**config.mk**
```make
export PLATFORM = ihp-sg13g2
export DESIGN_NAME = ahfp_div
export DESIGN_NICKNAME = d
export VERILOG_FILES = /design/src/rtl/ahfp_div.sv
export SDC_FILE = /design/constraint.sdc
export NUM_CORES = 1
export LEC_CHECK = 0
export BUFFER_PORTS_ARGS = -buffer_cell sg13g2_buf_1
export CAP_MARGIN = 15
export CORE_MARGIN = 22
export CORE_UTILIZATION = 60
export CTS_CLUSTER_SIZE = 7
export DETAILED_ROUTE_END_ITERATION = 6
export GPL_TIMING_DRIVEN = 0
export PLACE_DENSITY = 0.79
export SLEW_MARGIN = 20
export SYNTH_ARGS = -nofsm -noshare
export SYNTH_HDL_FRONTEND = slang
export SYNTH_SLANG_ARGS = --single-unit
```
**constraint.sdc**
```tcl
create_clock -name clk -period 2.8 [get_ports clk]
set_input_delay 0.14 -clock clk [delete_from_list [all_inputs] [get_ports clk]]
set_output_delay 0.14 -clock clk [all_outputs]
set_load 0.02 [all_outputs]
```
**src/rtl/ahfp_div.sv**
```systemverilog
// ahfp_div: iterative binary32 divider (dataa / datab).
// Restoring mantissa divide, one quotient bit per cycle, fixed latency,
// truncating rounding, denormals flushed to zero, registered outputs.
//
// state  | meaning
// -------+-------------------------------------------------------------
// IDLE   | waiting for start; operands captured on the accepting edge
// SETUP  | sign, biased exponent difference, mantissas, remainder init
// DIVIDE | 25 restoring iterations, quotient shifted in MSB first
// NORM   | normalize quotient, range checks, special-operand overrides
// DONE   | done pulse; result/div_by_zero were loaded on entry
module ahfp_div (
    input  logic        clk,
    input  logic        reset,
    input  logic        start,
    input  logic [31:0] dataa,
    input  logic [31:0] datab,
    output logic        busy,
    output logic        done,
    output logic [31:0] result,
    output logic        div_by_zero
);

    typedef enum logic [2:0] {IDLE, SETUP, DIVIDE, NORM, DONE} state_t;

    state_t state, state_nxt;

    logic [31:0]       opa, opb;
    logic              sign;
    logic signed [9:0] exp_q;
    logic [23:0]       mb;
    logic [24:0]       rem;
    logic [24:0]       quo;
    logic [4:0]        cnt;

    logic              q_bit;
    logic [23:0]       rem_sub;
    logic signed [9:0] exp_n;
    logic [22:0]       frac_n;
    logic [31:0]       res_nxt;
    logic              dbz_nxt;

    logic a_zero, a_inf, a_nan;
    logic b_zero, b_inf, b_nan;

    // Operand classification from the captured operands (exp 0 = zero, denormals flushed).
    always_comb begin
        a_zero = (opa[30:23] == 8'h00);
        a_inf  = (opa[30:23] == 8'hFF) && (opa[22:0] == 23'd0);
        a_nan  = (opa[30:23] == 8'hFF) && (opa[22:0] != 23'd0);
        b_zero = (opb[30:23] == 8'h00);
        b_inf  = (opb[30:23] == 8'hFF) && (opb[22:0] == 23'd0);
        b_nan  = (opb[30:23] == 8'hFF) && (opb[22:0] != 23'd0);
    end

    // One restoring step; the remainder after subtraction is always below mb, so 24 bits suffice.
    always_comb begin
        q_bit   = (rem >= {1'b0, mb});
        rem_sub = q_bit ? 24'(rem - {1'b0, mb}) : rem[23:0];
    end

    // Normalization, range clamping and special-case overrides (later checks win).
    always_comb begin
        exp_n   = quo[24] ? exp_q : exp_q - 10'sd1;
        frac_n  = quo[24] ? quo[23:1] : quo[22:0];
        res_nxt = {sign, exp_n[7:0], frac_n};
        dbz_nxt = 1'b0;
        if (exp_n >= 10'sd255) begin
            res_nxt = {sign, 8'hFF, 23'd0};
        end else if (exp_n <= 10'sd0) begin
            res_nxt = {sign, 31'd0};
        end
        if (a_nan || b_nan || (a_zero && b_zero) || (a_inf && b_inf)) begin
            res_nxt = 32'h7FC0_0000;
        end else if (a_inf || b_zero) begin
            res_nxt = {sign, 8'hFF, 23'd0};
            dbz_nxt = b_zero && !a_inf;
        end else if (a_zero || b_inf) begin
            res_nxt = {sign, 31'd0};
        end
    end

    // State register.
    always_ff @(posedge clk) begin
        if (reset) begin
            state <= IDLE;
        end else begin
            state <= state_nxt;
        end
    end

    // Next-state and handshake outputs.
    always_comb begin
        state_nxt = state;
        busy      = 1'b0;
        done      = 1'b0;
        case (state)
            IDLE: begin
                if (start) begin
                    state_nxt = SETUP;
                end
            end
            SETUP: begin
                busy      = 1'b1;
                state_nxt = DIVIDE;
            end
            DIVIDE: begin
                busy = 1'b1;
                if (cnt == 5'd0) begin
                    state_nxt = NORM;
                end
            end
            NORM: begin
                busy      = 1'b1;
                state_nxt = DONE;
            end
            DONE: begin
                done      = 1'b1;
                state_nxt = IDLE;
            end
            default: state_nxt = IDLE;
        endcase
    end

    // Datapath registers; result/div_by_zero load only on the edge entering DONE.
    always_ff @(posedge clk) begin
        if (reset) begin
            opa         <= 32'd0;
            opb         <= 32'd0;
            sign        <= 1'b0;
            exp_q       <= 10'sd0;
            mb          <= 24'd0;
            rem         <= 25'd0;
            quo         <= 25'd0;
            cnt         <= 5'd0;
            result      <= 32'd0;
            div_by_zero <= 1'b0;
        end else begin
            case (state)
                IDLE: begin
                    if (start) begin
                        opa <= dataa;
                        opb <= datab;
                    end
                end
                SETUP: begin
                    sign  <= opa[31] ^ opb[31];
                    exp_q <= {2'b00, opa[30:23]} - {2'b00, opb[30:23]} + 10'd127;
                    rem   <= {2'b01, opa[22:0]};
                    mb    <= {1'b1, opb[22:0]};
                    quo   <= 25'd0;
                    cnt   <= 5'd24;
                end
                DIVIDE: begin
                    quo <= {quo[23:0], q_bit};
                    rem <= {rem_sub, 1'b0};
                    cnt <= cnt - 5'd1;
                end
                NORM: begin
                    result      <= res_nxt;
                    div_by_zero <= dbz_nxt;
                end
                default: ;
            endcase
        end
    end

endmodule

```
### Yosys cells after proc, flatten, opt, wreduce, memory -nomap -nowiden

Index checks and enable logic that the tools add are counted.

| cells by class | value |
|---|---|
| add/sub/neg operators | 5 |
| $mul | 0 |
| div/mod/pow operators | 0 |
| $lt $le $gt $ge | 3 |
| equality and inequality tests | 8 |
| shift-type cells | 0 |
| muxes and demuxes | 18 |
| bitwise logic cells | 1 |
| reductions and logical operators | 25 |

Operator list:

| operator | count |
|---|---|
| $mux 31 | 4 |
| $pmux 25 s2 | 2 |
| $logic_not 23->1 | 2 |
| $reduce_bool 23->1 | 2 |
| $mux 32 | 1 |
| $ge 25x24->1 | 1 |
| $mux 24 | 1 |
| $sub 24x24->24 | 1 |
| $mux 23 | 1 |
| $eq 8x8->1 const B | 2 |
| $logic_not 8->1 | 2 |
| $pmux 3 s4 | 1 |
| $add 9x8->10 const B | 1 |
| $ge 10x9->1 const B | 1 |
| $le 10x1->1 const B | 1 |
| $mux 10 | 1 |
| $pmux 5 s2 | 1 |
| $sub 10x2->10 const B | 1 |
| $sub 8x8->9 | 1 |
| $logic_and 1x1->1 | 7 |
| $eq 3x2->1 const B | 2 |
| $mux 3 | 2 |
| $logic_not 5->1 | 1 |
| $logic_or 1x1->1 | 5 |
| other kinds (11) | 16 |

| storage, ports and cells | value |
|---|---|
| bits in registers | 190 |
| latch bits | 0 |
| memory bits (writable) | 0 |
| memory bits (read-only) | 0 |
| input port bits | 67 |
| output and inout bits | 35 |
| memories kept | 0 |

### Logic depth before layout (Yosys ltp)

Gate-level depths: netlist of run 1.

| logic depth | value |
|---|---|
| depth after elaboration | 8 |
| depth in mapped cells | 14 |

### Worst setup path before layout of run 1

OpenSTA, ideal clock, no wires.

| timing | value |
|---|---|
| path type | register to register |
| from | register mb[3] |
| to | register rem[17] |
| arrival | 1.540 ns |
| setup slack | 1.125 ns |
| cell stages (with the launch flop) | 13 |
| period minus slack after synthesis | 1.675 ns |
| cell sequence | dfrbpq_1 nor2b_2 o21ai_1 a221oi_1 nor3_2 o21ai_1 nand3_1 and2_1 buf_8 buf_8 nand4_1 a221oi_1 nor4_2 |

| on the way | value |
|---|---|
| cells in the longest elaborated chain, start to end | 3 |

RTL lines:

| element | line | text |
|---|---|---|
| from (decl) | 31 | `logic [23:0] mb;` |
| from (signal assigned) | 150 | `mb <= {1'b1, opb[22:0]};` |
| $sub 24x24->24 / $ge 25x24->1 (equally long branches) | 59, 58 |  |
| $mux 24 * | 59 | `rem_sub = q_bit ? 24'(rem - {1'b0, mb}) : rem[23:0];` |
| $pmux 25 s2 * | 139 | `case (state)` |
| to (signal assigned) | 149 | `rem <= {2'b01, opa[22:0]};` |
| to (signal assigned) | 156 | `rem <= {rem_sub, 1'b0};` |
| to (decl) | 32 | `logic [24:0] rem;` |

Every way passes the cells marked *; elsewhere a longest branch is shown, timed or not.
A chain may end at the register's enable or synchronous reset.

### Worst setup path after layout of run 1

| timing | value |
|---|---|
| from | register mb[0] |
| to | register rem[20] |

The elaborated chain is that of the path after synthesis.

==> run_results.csv, run 1 <==
group,metric,value,unit
clock_tree,clkTransAtPathRegs,30,ps
global_routing,grt_util_all_layers,12.4,%
timing,maxSlewHeadroom,84.3,%
synth,avgSynthCellArea,14.7,sq um
pwr,p_int,6190,uW
pwr,swShare,22.4,%
setup_path,critPathLaunchType,"register",
pwr,comb_power_share,18.3,%
setup_path,r2r_start,"mb[0]$_SDFFE_PP0P_",
place,place_area,22600,sq um
timing,layout_min_cycle_time,2400,ps
timing,rsz0062_at_grt,"no",
synth,synth_cell_types,40,
timing,fanout_violations,1,
global_routing,grt_max_degree,17,
setup_path,crit_path_end,"rem[20]$_SDFFE_PP0P_",
floorplanning,start_util,60.4,%
global_routing,grt_pass1_wl,73.3,mm
detailed_routing,drcViolationCount,0,
detailed_routing,avgViaCountPerCell,5.88,
setup_path,rr_endpoint,"rem[20]$_SDFFE_PP0P_",
finish,synthToLayoutAreaGrowth,26.1,%
hold_path,min-delay-start,"start",
timing,skew,10.3,ps
pwr,p_seq_share,49.5,%
clock_tree,clockBufferDepth,3,
timing,tightest_slew,394,ps
timing,hold_viol_final,0,
detailed_routing,ant_nets,0,
global_routing,grt_overflow,0,
floorplanning,die_area,51200,sq um
timing,timing.hold.ws,36.0,ps
finish,fillers,1486,
place,post-dp-hpwl,35.9,mm
detailed_routing,wl_per_cell,25.8,um
pwr,p_leak,0.638,uW
finish,final_util,76.2,%
setup_path,startpoint,"mb[0]$_SDFFE_PP0P_",
synth,synth_seq_area_share,46.7,%
outcome,violations,"max-fanout violations",
synth,synth.ff_latch_count,190,
clock_tree,ctsResizeCount,0,
timing,fin_crit_sh,85.7,%
pwr,peakVddDrop,13.8,mV
floorplanning,fp.dieH,226,um
setup_path,reg2reg_depth,13,
finish,num_antenna_cells,0,
clock_tree,numCtsBuffers,49,
hold_path,holdCritPathClass,"input port to register",
timing,setup-violations-final,0,
finish,layoutNonFillerInstCount,1836,
floorplanning,dieWidth,226,um
pwr,p_clk_share,32.1,%
detailed_routing,drt_iter0_drc,618,
detailed_routing,dr.pass1.iters,5,
place,dp.cells,1721,
synth,netlist_instances,1356,
floorplanning,ios,102,
clock_tree,clk_latency,380,ps
detailed_routing,vias,10789,
floorplanning,rows,48,
finish,final_nets,1903,
global_routing,antenna_found_initial,0,
outcome,status,"finished, violations left",
clock_tree,htree_levels,5,
finish,fin_area,25200,sq um
timing,report.final.slew_viol_count,0,
detailed_routing,routed_wl,47.4,mm
setup_path,r2r_slack,400,ps
pwr,p_per_area,317,nW/um^2
place,place_congestion,0.532,
place,port-buffer-count,100,
timing,fin_setup_tns,0,ps
global_routing,grt_pass1_vias,10639,
hold_path,whs_path_depth,4,
floorplanning,coreArea,33000,sq um
setup_path,critical_path.max_fanout,8,
clock_tree,cts_tree,"done",
synth,synth_warnings,1,
setup_path,required,3020,ps
synth,syn_area,20000,sq um
timing,fmax,0.417,GHz
pwr,switchingPower,1790,uW
floorplanning,taps,0,
clock_tree,cts-root-buf,"buf_8",
setup_path,cp-end-kind,"register",
clock_tree,cts.sinks,190,
setup_path,crit_type,"register to register",
flow_run,drv_cap,0,
setup_path,cp.arrival,2620,ps
finish,drive_gt1_share,5.34,%
[cell families after synthesis]
kind of cell | after synthesis | synth area share [%]
xor+xnor | 55 | 4.00
compound gates | 325 | 16.2
buf+inv | 153 | 6.51
mux | 7 | 0.637
other cells | 1 | 0.0364
simple gates | 625 | 26.0
flops | 190 | 46.7
[through the flow]
step                total power (uW)  setup WS, ps
global route                    8250           211
detailed placement              5350           473
global placement                5240           746
CTS                             7950           433
floorplan                       4960          1120
finish                          7970           399
[synth_stat cells]
master,instances,area (sq um)
nor2b_2,3,38.1
buf_2,10,90.7
a221oi_1,25,363
buf_16,1,45.4
o21ai_1,54,490
or4_1,2,29.0
nand4_1,14,152
or2_1,5,45.4
nor4_2,2,43.5
xor2_1,6,87.1
buf_1,83,602
a22oi_1,55,597
and2_1,14,127
tiehi,1,7.26
a21o_1,8,102
nand2_1,259,1880
nor2b_1,56,508
nand2b_2,1,14.5
mux2_1,7,127
a21oi_2,4,58.1
nand3b_1,3,38.1
and4_2,1,16.3
nand2_2,3,32.7
nor2_1,140,1020
inv_2,2,14.5
buf_4,4,58.1
and4_1,3,43.5
or3_2,3,43.5
nand3_1,21,191
nand2b_1,41,372
inv_1,42,229
buf_8,11,259
or3_1,3,38.1
a21oi_1,179,1620
nor4_1,18,196
nor3_1,22,200
nor3_2,4,65.3
dfrbpq_1,190,9310
and3_1,7,88.9
xnor2_1,49,711
[routing by layer]
metal	GRT usage [%]	wire length [um]
Metal4	0.968	2750
Metal2	31.9	25000
Metal5	0	97
Metal3	18.2	19500
[worst max-delay path: stages (launching register included)]
cell and delay, ps:
dfrbpq_1 240, nor2b_1 150, a21oi_2 160, a221oi_1 270
nor3_2 120, o21ai_1 290, nand3_1 190, and2_1 130
buf_8 90, buf_8 70, buf_1 180, and3_1 130
xnor2_1 90, a21oi_1 130
[power by group through the flow]
stage                     Sequential (uW)  Clock (uW)  Combinational, uW
after floorplan                      3950           0               1010
after global placement               3980           0               1270
after detailed placement             3980           0               1370
after CTS                            3950        2570               1430
after global routing                 3960        2690               1600
final                                3950        2560               1460
[state kept, by name, summed over array words and instances, names as in the netlist]
register / cells
opa: 32
opb: 32
result: 32
quo: 25
rem: 25
mb: 24
exp_q: 10
cnt: 5
state: 3
div_by_zero: 1
sign: 1
[layout make-up]
class                      instances  area, sq um  area share, %
inverter                          44          243          0.966
clock inverter                     2         10.9         0.0433
sequential                       190         9310           37.0
tie                              190         1380           5.48
clock buffer                      49         1500           5.98
timing repair buffer             240         2320           9.23
buffer                           109         1060           4.20
multi-input combinational       1012         9340           37.1
[worst min path at each step]
stage,end,slack (ps)
4_1_cts,state[0]$_SDFFE_PP0P_,20
6_report,state[0]$_SDFFE_PP0P_,40
5_1_grt,state[0]$_SDFFE_PP0P_,20
3_5_place_dp,state[0]$_SDFFE_PP0P_,290
2_1_floorplan,opa[0]$_SDFFE_PP0P_,250
3_3_place_gp,state[0]$_SDFFE_PP0P_,280
[layout by cell type (no fill, tap or decap), drive strengths merged]
cell         synthesis  layout
and2                14      14
nor4                20      20
nand2              262     262
nand3b               3       3
a21oi              183     183
nand3               21      21
a21o                 8       8
nor2               140     140
nor3                26      26
o21ai               54      54
nand4               14      14
inv                 44      46
nand2b              42      42
tiehi                1     190
buf                109     334
or3                  6       6
a22oi               55      55
or2                  5       5
dlygate4sd3          0      64
xor2                 6       6
mux2                 7       7
nor2b               59      59
and3                 7       7
and4                 4       4
a221oi              25      25
dfrbpq             190     190
xnor2               49      49
or4                  2       2
[repair_timing]
action                    in CTS  in global routing
hold endpoints to repair      64                  0
setup buffers                  0                  0
hold buffers                  64                  0
No activity file was read; power rests on OpenSTA's default activity.
==> run 2, diff against run 1 <==
--- a/config.mk
+++ b/config.mk
@@ -7,12 +7,14 @@
 export LEC_CHECK = 0
 export BUFFER_PORTS_ARGS = -buffer_cell sg13g2_buf_1
 export CAP_MARGIN = 15
+export CELL_PAD_IN_SITES_DETAIL_PLACEMENT = 0
+export CELL_PAD_IN_SITES_GLOBAL_PLACEMENT = 2
 export CORE_MARGIN = 22
-export CORE_UTILIZATION = 60
+export CORE_UTILIZATION = 42
 export CTS_CLUSTER_SIZE = 7
 export DETAILED_ROUTE_END_ITERATION = 6
 export GPL_TIMING_DRIVEN = 0
-export PLACE_DENSITY = 0.79
+export PLACE_DENSITY = 0.84
 export SLEW_MARGIN = 20
 export SYNTH_ARGS = -nofsm -noshare
 export SYNTH_HDL_FRONTEND = slang
==> run_results.csv, run 2 (synthesis gave the netlist of run 1 again) <==
group,metric,value,unit
finish,largestRegisters,"opa: 32 flops, opb: 32 flops, result: 32 flops",
floorplanning,dieWidth,262,um
floorplanning,start_util,42.6,%
finish,fillers,2737,
timing,tightest_slew,362,ps
detailed_routing,vias,10139,
global_routing,use_metal3,15.5,%
finish,fin_area,25200,sq um
global_routing,use_metal2,21.9,%
finish,num_antenna_cells,0,
timing,report.final.slew_viol_count,0,
floorplanning,rows,57,
detailed_routing,dr.pass1.iters,4,
timing,layout_min_cycle_time,2300,ps
clock_tree,clockBufferDepth,3,
setup_path,critical_path.max_fanout,8,
setup_path,critPathLaunchType,"register",
pwr,power.total,7970,uW
pwr,p_per_area,317,nW/um^2
global_routing,grt_overflow,0,
global_routing,grt_pass1_wl,73.1,mm
global_routing,grt_max_degree,17,
place,place_congestion,0.523,
flow_run,drv_cap,0,
timing,fmax,0.435,GHz
setup_path,crit_type,"register to register",
timing,fin_crit_sh,82.2,%
detailed_routing,wl_per_cell,25.6,um
finish,synthToLayoutAreaGrowth,26.1,%
clock_tree,clk_latency,370,ps
detailed_routing,ant_nets,0,
timing,setup-violations-final,0,
finish,final_nets,1903,
finish,seqCellArea,9310,sq um
place,post-dp-hpwl,37.5,mm
setup_path,cp-end-kind,"register",
clock_tree,htree_levels,5,
place,place_area,22600,sq um
clock_tree,numCtsBuffers,49,
floorplanning,fp.dieH,262,um
detailed_routing,routed_wl,47.1,mm
global_routing,busiest_layer,"Metal2",
timing,fanout_violations,1,
detailed_routing,drt_iter0_drc,398,
pwr,peakVddDrop,6.67,mV
timing,rsz0062_at_grt,"no",
timing,maxSlewHeadroom,85.6,%
finish,multiInputGateArea,9340,sq um
place,port-buffer-count,100,
setup_path,required,3040,ps
global_routing,grt_pass1_vias,10710,
outcome,violations,"max-fanout violations",
floorplanning,ios,102,
global_routing,grt_util_all_layers,9.19,%
clock_tree,cts.sinks,190,
clock_tree,ctsResizeCount,0,
timing,fin_setup_tns,0,ps
detailed_routing,avgViaCountPerCell,5.52,
floorplanning,coreArea,46800,sq um
global_routing,antenna_found_initial,0,
timing,hold_viol_final,0,
finish,drive_gt1_share,5.34,%
clock_tree,cts-root-buf,"buf_8",
floorplanning,die_area,68600,sq um
detailed_routing,drcViolationCount,0,
clock_tree,cts_tree,"done",
clock_tree,clkTransAtPathRegs,30,ps
global_routing,metal4_usage,0.0824,%
finish,mostFrequentLayoutCells,"buf_1, nand2_1, dfrbpq_1, tiehi, a21oi_1",
setup_path,cp.arrival,2540,ps
pwr,p_leak,1.47,uW
outcome,status,"finished, violations left",
hold_path,holdCritPathClass,"input port to register",
floorplanning,taps,0,
timing,skew,6.25,ps
[run 2: cell counts in the layout (fill, tap and decap cells not counted)]
No cell type changed its count.
[run 2: worst paths after layout]
path / from / endpoint / slack, ps / cells past startpoint
setup / recovery: mb[0]$_SDFFE_PP0P_ / rem[18]$_SDFFE_PP0P_ / 500 / 14
hold reg to reg: state[0]$_SDFFE_PP0P_ / state[0]$_SDFFE_PP0P_ / 300 / 1
hold / removal: start / state[0]$_SDFFE_PP0P_ / 120 / 4
setup reg to reg: mb[0]$_SDFFE_PP0P_ / rem[18]$_SDFFE_PP0P_ / 500 / 14
[run 2: repair_timing]
action	CTS	global route
endpoints found under the hold margin	64	0
setup buffers	0	0
hold buffers	64	0
[run 2: area by class of cell]
cell class                      instances  share of cell area (%)
Timing Repair Buffer                  240                    9.23
Clock buffer                           49                    5.98
Sequential cell                       190                    37.0
Tie cell                              190                    5.48
Inverter                               44                   0.966
Multi-Input combinational cell       1012                    37.1
Clock inverter                          2                  0.0433
Buffer                                109                    4.20
[run 2: metal layers]
| layer | wire length (um) | up-vias |
|---|---|---|
| Metal1 | - | 5511 |
| Metal2 | 24500 | 4517 |
| Metal3 | 22000 | 109 |
| Metal4 | 559 | 2 |
| Metal5 | 15 | - |
[run 2: where the power goes]
part / total, uW / switching [uW] / internal [uW]
Combinational: 1450 / 826 / 623
Sequential: 3940 / 78.9 / 3870
Clock: 2580 / 877 / 1700
Total: 7970 / 1780 / 6190
[run 2: through the flow]
| stage | cells | setup slack, ps | utilization (%) | hold WS, ps |
|---|---|---|---|---|
| after detailed placement | 1721 | 509 | 48.2 | 284 |
| after global routing | 1836 | 314 | 53.7 | 91.9 |
| after global placement | 1645 | 732 | 47.1 | 276 |
| final | 1836 | 499 | 53.7 | 117 |
| after floorplan | 1545 | 1120 | - | 246 |
| after CTS | 1836 | 489 | 53.7 | 84.7 |
[run 2: critical path, cell delays in order (launching register included)]
cell and delay, ps:
dfrbpq_1 220, nor2b_1 150, a21oi_2 160, a221oi_1 290, nor3_2 120, o21ai_1 250, nand3_1 180, and2_1 120
buf_8 90, buf_8 70, buf_1 190, nand2_2 60, xnor2_1 110, a21oi_1 90, nor2_1 70
